--- config.mk ---
export PLATFORM = ihp-sg13g2
export DESIGN_NAME = mem_arbiter
export DESIGN_NICKNAME = d
export VERILOG_FILES = /design/src/rtl/mem_arbiter.sv
export SDC_FILE = /design/constraint.sdc
export NUM_CORES = 1
export LEC_CHECK = 0
export BUFFER_PORTS_ARGS = -buffer_cell sg13g2_buf_2
export CAP_MARGIN = 20
export CORE_MARGIN = 20
export CORE_UTILIZATION = 45
export DETAILED_ROUTE_END_ITERATION = 7
export GPL_TIMING_DRIVEN = 0
export HOLD_SLACK_MARGIN = 0.05
export PLACE_DENSITY = 0.77
export SLEW_MARGIN = 10
export SYNTH_ARGS = -nofsm -noshare
export SYNTH_HDL_FRONTEND = slang
export SYNTH_SLANG_ARGS = --single-unit
--- constraint.sdc ---
create_clock -name clk -period 1.2 [get_ports clk]
set_input_delay 0 -clock clk [delete_from_list [all_inputs] [get_ports clk]]
set_output_delay 0 -clock clk [all_outputs]
set_load 0.1 [all_outputs]
--- src/rtl/mem_arbiter.sv ---
// mem_arbiter: two-requester round-robin arbiter in front of a 256x8 single-port memory
//   clk, rst_n                      clock, asynchronous active-low reset
//   reqN_valid/we/addr/wdata/ready  request ports (valid/ready), N = 0, 1
//   rspN_rvalid/rdata               read responses, rvalid is a one-cycle pulse
//   mem_we/addr/wdata/rdata         registered command to memory, read data back
module mem_arbiter #(
  parameter int READ_LAT = 1
) (
  input  logic       clk,
  input  logic       rst_n,
  input  logic       req0_valid,
  input  logic       req0_we,
  input  logic [7:0] req0_addr,
  input  logic [7:0] req0_wdata,
  output logic       req0_ready,
  input  logic       req1_valid,
  input  logic       req1_we,
  input  logic [7:0] req1_addr,
  input  logic [7:0] req1_wdata,
  output logic       req1_ready,
  output logic       rsp0_rvalid,
  output logic [7:0] rsp0_rdata,
  output logic       rsp1_rvalid,
  output logic [7:0] rsp1_rdata,
  output logic       mem_we,
  output logic [7:0] mem_addr,
  output logic [7:0] mem_wdata,
  input  logic [7:0] mem_rdata
);
  logic                ptr, gnt0, gnt1, cmd_rd, cmd_id;
  logic [READ_LAT-1:0] pv, pid;
  assign gnt0 = rst_n & req0_valid & (~req1_valid | ~ptr);
  assign gnt1 = rst_n & req1_valid & (~req0_valid | ptr);
  assign req0_ready = gnt0;
  assign req1_ready = gnt1;
  // cmd_rd/cmd_id travel alongside the mem_* command; the pipeline then delays
  // the tag so it exits exactly when mem_rdata carries that read's data.
  always_ff @(posedge clk or negedge rst_n) begin
    if (!rst_n) begin
      ptr         <= 1'b0;
      mem_we      <= 1'b0;
      mem_addr    <= '0;
      mem_wdata   <= '0;
      cmd_rd      <= 1'b0;
      cmd_id      <= 1'b0;
      pv          <= '0;
      pid         <= '0;
      rsp0_rvalid <= 1'b0;
      rsp1_rvalid <= 1'b0;
      rsp0_rdata  <= '0;
      rsp1_rdata  <= '0;
    end else begin
      ptr    <= gnt0 ? 1'b1 : gnt1 ? 1'b0 : ptr;
      mem_we <= gnt0 ? req0_we : gnt1 ? req1_we : 1'b0;
      if (gnt0 | gnt1) begin
        mem_addr  <= gnt0 ? req0_addr : req1_addr;
        mem_wdata <= gnt0 ? req0_wdata : req1_wdata;
      end
      cmd_rd <= (gnt0 & ~req0_we) | (gnt1 & ~req1_we);
      cmd_id <= gnt1;
      pv[0]  <= cmd_rd;
      pid[0] <= cmd_id;
      for (int i = 1; i < READ_LAT; i++) begin
        pv[i]  <= pv[i-1];
        pid[i] <= pid[i-1];
      end
      rsp0_rvalid <= pv[READ_LAT-1] & ~pid[READ_LAT-1];
      rsp1_rvalid <= pv[READ_LAT-1] & pid[READ_LAT-1];
      if (pv[READ_LAT-1] & ~pid[READ_LAT-1]) rsp0_rdata <= mem_rdata;
      if (pv[READ_LAT-1] & pid[READ_LAT-1]) rsp1_rdata <= mem_rdata;
    end
  end
endmodule
# After elaboration in Yosys (flattened, before gate mapping)
# Cells that the tools add are included.
word_totals:
  inputBits: 46
  regBits: 40
classes:
  reduce_logical: 1
  n_bitwise: 18
  muxes: 6
ops:
  columns: ["cell", "count"]
  rows:
  - ["$mux 8", 2]
  - ["$and 1x1->1", 8]
  - ["$not 1->1", 6]
  - ["$mux 1", 4]
  - ["$or 1x1->1", 4]
  - ["$reduce_bool 2->1", 1]

# Logic depth before layout (Yosys ltp)
# Gate-level depths: netlist of the first run.
depth:
  word_depth: 5
  ltp_mapped: 6

# Worst setup path after synthesis of the first run
# OpenSTA, ideal clock, no wires.
synth_path:
  path_kind: "flip-flop to flip-flop"
  startpoint: "register ptr"
  endpoint: "register ptr"
  path_stages_with_launch: 5
  synth_period_minus_slack_ps: 931
  slack_ps: 269
  setup_time_ps: 121
  required_ps: 1079
  arrival_time_ps: 809
  path_cell_list: "dfrbpq_1 nand2_1 nand2_1 inv_1 a21o_1"
synth_via:
  elab_chain_len: 4
  elab_cells_between_ends: 7
  cone_classes: "1 x mux; 5 x bitwise; 1 x reduce/logical"
synth_rtl:
  columns: ["element", "line", "rtl"]
  rows:
  - ["from (decl)", "30", "logic ptr, gnt0, gnt1, cmd_rd, cmd_id;"]
  - ["from (signal assigned)", "53", "ptr <= gnt0 ? 1'b1 : gnt1 ? 1'b0 : ptr;"]
  - ["$not 1->1 (*)", "32", "assign gnt0 = rst_n & req0_valid & (~req1_valid | ~ptr);"]
  - ["$or 1x1->1 (*)", "32", null]
  - ["$and 1x1->1 (*)", "32", null]
  - ["via req0_ready", "15", "output logic req0_ready,"]
  - ["$mux 1 or $reduce_bool 2->1 (tied branches)", null, null]
# The timed path passes the listed nets; every way through them passes the cells marked *.
# A chain may end at the register's enable or synchronous reset.

# Worst setup path in the final report of the first run
layout_path:
  startpoint: "register ptr"
  endpoint: "register mem_wdata[5]"
layout_via:
  elab_chain_len: 4
  elab_cells_between_ends: 7
  cone_classes: "1 x mux; 6 x bitwise"
layout_rtl:
  columns: ["element", "line", "rtl"]
  rows:
  - ["$not 1->1", "32", null]
  - ["$or 1x1->1", "32", null]
  - ["$and 1x1->1", "32", null]
  - ["$mux 8 or $or 1x1->1 (tied branches)", "57, 55", null]
  - ["to (signal assigned)", "57", "mem_wdata <= gnt0 ? req0_wdata : req1_wdata;"]
  - ["to (decl)", "27", "output logic [7:0] mem_wdata,"]
# Several ways; a longest one is shown, not always the timed one.

==> impl_metrics.csv, run 1 <==
group,metric,value,unit
sta,finalCriticalPeriod,1.150,ns
synthesis,synthFlopType,"dfrbpq_1",
clock_network,postCtsSetupRepairBufs,0,
clock_network,clk_latency,0.23,ns
grt,antenna_found_initial,0,
clock_network,cts_buffer_depth,2,
clock_network,cts_root_buffer,"buf_4",
sta,setup_ws,0.05006,ns
worst_setup_path,crit_fanout,6,
power_and_ir_drop,switching_share,34.35,%
floorplan,boundaryPins,83,
clock_network,htreeDepth,3,
cells_and_area,final.fill_count,373,
floorplan,num_rows,23,
cells_and_area,stdcell_count,335,
min_path,min_from,"req1_wdata[3]",
clock_network,cts_tree,"done",
sta,drv_slew,0,
synthesis,yosys.cell_count.top_type,"dfrbpq_1",
sta,tightest_slew,0.4228,ns
worst_setup_path,ff2ff_setup_slack,0.05,ns
sta,fmax,869.6,MHz
sta,period_share,95.83,%
power_and_ir_drop,p_seq_share,51.3,%
worst_setup_path,worstPathRequired,1.31,ns
synthesis,synth_top_cell_by_area,"dfrbpq_1",
cells_and_area,antenna_cells,0,
cells_and_area,area_delta_synth_final,44.51,%
clock_network,cts_buffers,9,
synthesis,synth.area.top_cells,"dfrbpq_1 (54%), mux2_1 (8.0%), a221oi_1 (6.4%)",
power_and_ir_drop,total_power,0.004250,W
detailed_routing,drt-total-wl,9132,µm
worst_setup_path,arrival,1.26,ns
sta,slew_headroom,83.14,%
synthesis,ys.warnings.count,1,
synthesis,synth_area,3636,µm²
synthesis,ys_top_cells_by_count,"dfrbpq_1 (40), inv_1 (21), nand2b_1 (17)",
grt,grt_pass1_vias,2072,
floorplan,floorplan.core_area,7762,µm²
worst_setup_path,reg2regPathDepth,5,
worst_setup_path,end_kind,"flop",
sta,hold_viol_final,0,
min_path,min_to,"mem_wdata[3]$_DFFE_PN0P_",
synthesis,avgSynthCellArea,19.44,µm²
detailed_routing,drc_errors,0,
sta,setup_viol,0,
floorplan,die_area,16870,µm²
grt,grt_max_degree,9,
cells_and_area,final_util,67.70,%
place,finalWeightedCongestion,0.5835,
place,place_area,4540,µm²
run_status,outcome,"completed",
min_path,hold_path.class,"input pin to flop",
synthesis,syn_nets,233,
floorplan,die_w,129.9,µm
min_path,whs_path_depth,4,
worst_setup_path,cp-start-kind,"flop",
worst_setup_path,timing.rr.end,"mem_wdata[5]$_DFFE_PN0P_",
floorplan,die_h,129.9,µm
sta,fin_skew,0.002983,ns
cells_and_area,design_area,5255,µm²
grt,grt_use_total,7.628,%
detailed_routing,drt_iter0_markers,104,
synthesis,synth_seq_cells,40,
floorplan,taps,0,
power_and_ir_drop,combPwrFrac,35.5,%
grt,grt_pass1_wl,14130,µm
power_and_ir_drop,p_int,0.002790,W
cells_and_area,drive_above_1_share,33.73,%
synthesis,synth_cells,187,
detailed_routing,via_per_inst,5.636,
place,dpl.hpwl,6922,µm
power_and_ir_drop,leakage,198.7,nW
power_and_ir_drop,ir_drop,5.093,mV
power_and_ir_drop,pwr_density_cell,808.8,nW/µm²
place,port_buffers,82,
synthesis,ys_seq_area_share,53.89,%
detailed_routing,detail-route-antenna-nets,0,
detailed_routing,vias,1888,
cells_and_area,fin_nets,383,
synthesis,synth_cell_types,20,
floorplan,initial_core_util,46.84,%
sta,fanout_violations,0,
clock_network,path_clk_slew,0.04,ns
place,dp_cells,291,
power_and_ir_drop,clkPwrFrac,13.2,%
detailed_routing,wl_per_cell,27.26,µm
clock_network,clkSinkCount,40,
worst_setup_path,path_class,"flop to flop",
worst_setup_path,r2r_start,"ptr$_DFFE_PN0P_",
place,place_ws,-0.2598,ns
cells_and_area,regArea,1960,µm²
detailed_routing,dr.pass1.iters,4,
run,cap_violations,0,
synthesis,synth_top_area_share,53.89,%
power_and_ir_drop,p_sw,0.001460,W
grt,overflow,0,
cells_and_area,multi_input_comb_area,1379,µm²
cell families (layout without fill, tap and decap cells):
| family | Yosys count | in the layout | synth area share, % |
|---|---|---|---|
| flip-flops | 40 | 40 | 53.89 |
| AND/OR/NAND/NOR | 73 | 73 | 22.36 |
| multiplexers | 16 | 16 | 7.984 |
| AO/OA/AOI/OAI | 20 | 20 | 7.485 |
| buffers and inverters | 38 | 186 | 8.283 |
routing by layer:
metal / wire [µm] / vias up / global-route usage, %
Metal1: - / 992 / -
Metal2: 4794 / 877 / 19.57
Metal3: 4223 / 19 / 11.94
Metal4: 114 / 0 / 0
Metal5: 0 / - / 0
power by group through the flow:
stage / Combinational (W) / Sequential, W / Clock [W]
after floorplan: 0.000268 / 0.00301 / 0
after global placement: 0.00141 / 0.00219 / 0
after detailed placement: 0.00143 / 0.00220 / 0
after CTS: 0.00151 / 0.00218 / 0.000584
after global routing: 0.00156 / 0.00220 / 0.000632
final: 0.00151 / 0.00218 / 0.000563
worst max-delay path: stages, from the launching register on:
cell and delay (ns):
dfrbpq_1 0.21, nand2_2 0.11, buf_1 0.12, a221oi_1 0.15, nor3_1 0.07, dlygate4sd3_1 0.38
through the flow:
stage	setup TNS (ns)	hold slack [ns]
after floorplan	0	0.08121
after global placement	-1.125	0.1560
after detailed placement	-2.549	0.1594
after CTS	0	0.05184
after global routing	-0.006898	0.05093
final	0	0.06501
placed cells by master, fill, tap and decap left out, types with 4 or more instances in the layout:
master         count
a221oi_1          16
and4_1            16
buf_1             31
buf_2             83
buf_4             12
dfrbpq_1          40
dlygate4sd3_1     35
inv_1             21
mux2_1            16
nand2b_1          17
nor2b_1            8
nor2b_2            9
nor3_1            12
nor3_2             4
registers in the layout, summed over array words and instances (netlist names), 8 cells and up:
signal	cells
rsp1_rdata	8
mem_addr	8
mem_wdata	8
rsp0_rdata	8
worst max-delay path by stage:
stage	start	end	slack [ns]	cells past startpoint
floorplan	ptr$_DFFE_PN0P_	ptr$_DFFE_PN0P_	0.27	4
global placement	rst_n	mem_addr[3]$_DFFE_PN0P_	-0.12	6
detailed placement	rst_n	mem_wdata[4]$_DFFE_PN0P_	-0.26	10
CTS	rst_n	req1_ready	0.02	8
global route	ptr$_DFFE_PN0P_	mem_wdata[5]$_DFFE_PN0P_	-0.007	5
finish	ptr$_DFFE_PN0P_	mem_wdata[5]$_DFFE_PN0P_	0.05	5
layout make-up:
class,instances,share of cell area (%)
inverters,22,2.314
repair buffers,139,28.25
clock buffers,9,2.486
plain buffers,16,3.419
multi-input cells,109,26.24
flip-flops and latches,40,37.29
what timing repair did:
| action | 4_1_cts | 5_1_grt |
|---|---|---|
| endpoints found under the setup margin | 6 | 5 |
| hold endpoints to repair | 34 | 0 |
| pin swaps | 0 | 1 |
| hold buffers | 35 | 0 |
| gates resized for setup | 1 | 3 |
Power figures use the tool's default switching activity.
==> run 2: changes to the inputs <==
--- a/config.mk
+++ b/config.mk
@@ -11,8 +11,8 @@
 export CORE_UTILIZATION = 45
 export DETAILED_ROUTE_END_ITERATION = 7
 export GPL_TIMING_DRIVEN = 0
-export HOLD_SLACK_MARGIN = 0.05
 export PLACE_DENSITY = 0.77
+export SETUP_SLACK_MARGIN = 0.1
 export SLEW_MARGIN = 10
 export SYNTH_ARGS = -nofsm -noshare
 export SYNTH_HDL_FRONTEND = slang
==> run 2 against run 1 <==
  * Register-to-register slack improved by 0.14 ns
  * First-iteration DRC count is 7.7% lower
  * Worst hold slack got worse by 0.025 ns
  * Global-route usage decreased by 0.41 points
  * Flip-flop and latch count did not move
  * Clock skew about the same
  * Via count fell by 3.4%
  * Clock power about the same
  * Critical path type is now input pin to output pin
  * Largest power group unchanged
==> impl_metrics.csv, run 2 (synthesized netlist as in run 1, its figures left out) <==
group,metric,value,unit
cells_and_area,regArea,1960,µm²
detailed_routing,wl_per_cell,27.78,µm
sta,finalCriticalPeriod,1.030,ns
clock_network,clk_latency,0.23,ns
detailed_routing,detail-route-antenna-nets,0,
sta,fin_skew,0.002891,ns
clock_network,cts_root_buffer,"buf_4",
sta,hold_viol_final,0,
grt,antenna_found_initial,0,
clock_network,cts_buffer_depth,2,
floorplan,die_area,16870,µm²
place,port_buffers,82,
detailed_routing,via_per_inst,5.865,
grt,grt_max_degree,9,
cells_and_area,multi_input_comb_area,1379,µm²
worst_setup_path,cp_top_family,"buffers and inverters",
place,place_ws,-0.2598,ns
detailed_routing,vias,1824,
sta,fanout_violations,0,
worst_setup_path,slowest_delay,0.17,ns
worst_setup_path,arrival,1.03,ns
run_status,outcome,"completed",
run,cap_violations,0,
cells_and_area,final.fill_count,414,
sta,period_share,85.80,%
sta,setup_viol,0,
cells_and_area,fin_nets,359,
worst_setup_path,path_buf_inv,7,
cells_and_area,drive_above_1_share,36.66,%
cells_and_area,antenna_cells,0,
sta,fmax,971.2,MHz
floorplan,die_h,129.9,µm
worst_setup_path,worstPathRequired,1.20,ns
cells_and_area,final_common_cell,"buf_2",
clock_network,cts_tree,"done",
floorplan,taps,0,
floorplan,die_w,129.9,µm
power_and_ir_drop,pwr_density_cell,859.6,nW/µm²
floorplan,boundaryPins,83,
cells_and_area,final_cell_mix,"buf_2 (82), dfrbpq_1 (40), buf_1 (30)",
detailed_routing,dr.pass1.iters,4,
grt,grt_pass1_vias,1986,
worst_setup_path,path_class,"input pin to output pin",
place,dpl.hpwl,6922,µm
grt,overflow,0,
clock_network,cts_buffers,9,
sta,slew_headroom,83.50,%
sta,tightest_slew,0.4138,ns
power_and_ir_drop,leakage,210.8,nW
grt,grt_pass1_wl,13310,µm
sta,drv_slew,0,
clock_network,htreeDepth,3,
clock_network,postCtsSetupRepairBufs,0,
sta,setup_ws,0.1704,ns
floorplan,initial_core_util,46.84,%
detailed_routing,drc_errors,0,
sta,rsz0062_at_grt,"false",
worst_setup_path,crit_chain,"buf_2, buf_4, buf_8, buf_1, buf_1, buf_2, and3_1, buf_4",
floorplan,num_rows,23,
place,finalWeightedCongestion,0.5835,
grt,grt_use_total,7.219,%
power_and_ir_drop,ir_drop,4.741,mV
sta,fin_hold_ws,0.03974,ns
worst_setup_path,critical_path.slowest_cell,"buf_4",
worst_setup_path,cp-start-kind,"input pin",
cells_and_area,area_delta_synth_final,34.33,%
min_path,hold_path.class,"input pin to flop",
cells_and_area,design_area,4884,µm²
floorplan,floorplan.core_area,7762,µm²
clock_network,clkSinkCount,40,
clock_network,path_clk_slew,0.04,ns
worst_setup_path,crit_fanout,8,
place,place_area,4540,µm²
worst_setup_path,end_kind,"output pin",
detailed_routing,drt-total-wl,8641,µm
detailed_routing,drt_iter0_markers,96,
## run 2: changes by cell type in the layout (fill, tap and decap cells not counted), sizes merged
cell and change:
dlygate4sd3 -24
## run 2: cell type report
cell class,instances,share of cell area [%]
Inverter,22,2.489
Buffer,16,3.678
Multi-Input combinational cell,109,28.23
Clock buffer,9,2.675
Timing Repair Buffer,115,22.81
Sequential cell,40,40.12
## run 2: final timing paths
kind,from,end,slack (ns),cells past startpoint
setup reg to reg,ptr$_DFFE_PN0P_,mem_wdata[1]$_DFFE_PN0P_,0.19,5
setup / recovery,rst_n,req1_ready,0.17,8
min in group asynchronous,rst_n,mem_addr[0]$_DFFE_PN0P_,0.09,2
max in group asynchronous,rst_n,rsp0_rdata[7]$_DFFE_PN0P_,0.57,4
hold reg to reg,cmd_id$_DFF_PN0_,pid$_DFF_PN0_,0.20,0
hold / removal,req1_wdata[0],mem_wdata[0]$_DFFE_PN0P_,0.04,4
## run 2: metal layers
layer | up-vias | routed length, µm | global-route usage (%)
Metal5 | - | 4 | 0
Metal2 | 849 | 4391 | 17.77
Metal1 | 946 | - | -
Metal4 | 4 | 109 | 0
Metal3 | 25 | 4136 | 11.86
## run 2: timing repair
item                                   in CTS  in global routing
hold buffers                               11                  0
resized for setup                           3                  5
pin swaps                                   0                  1
setup endpoints to repair                  10                 11
endpoints found under the hold margin      19                  0
## run 2: worst reg2reg max path, stage delays in order, from the launching register on
cell      delay, ns
dfrbpq_1       0.21
nand2_2        0.11
buf_1          0.12
buf_1          0.15
a221oi_1       0.22
nor3_2         0.07
## run 2: power breakdown
part	total, W	internal (W)	switching (W)
logic	0.00146	0.000376	0.00108
registers	0.00218	0.00210	0.0000807
clock network	0.000561	0.000274	0.000286
total	0.00420	0.00275	0.00145
## run 2: per-stage QoR
stage                     std cells  utilization (%)  setup TNS (ns)  power, W
final                           311            62.93               0  0.004199
after global routing            311            62.93               0  0.004339
after CTS                       311            62.60               0  0.004222
after detailed placement        291            58.49          -2.549  0.003628
after global placement          269            56.43          -1.125  0.003595
after floorplan                 187                -               0  0.003279
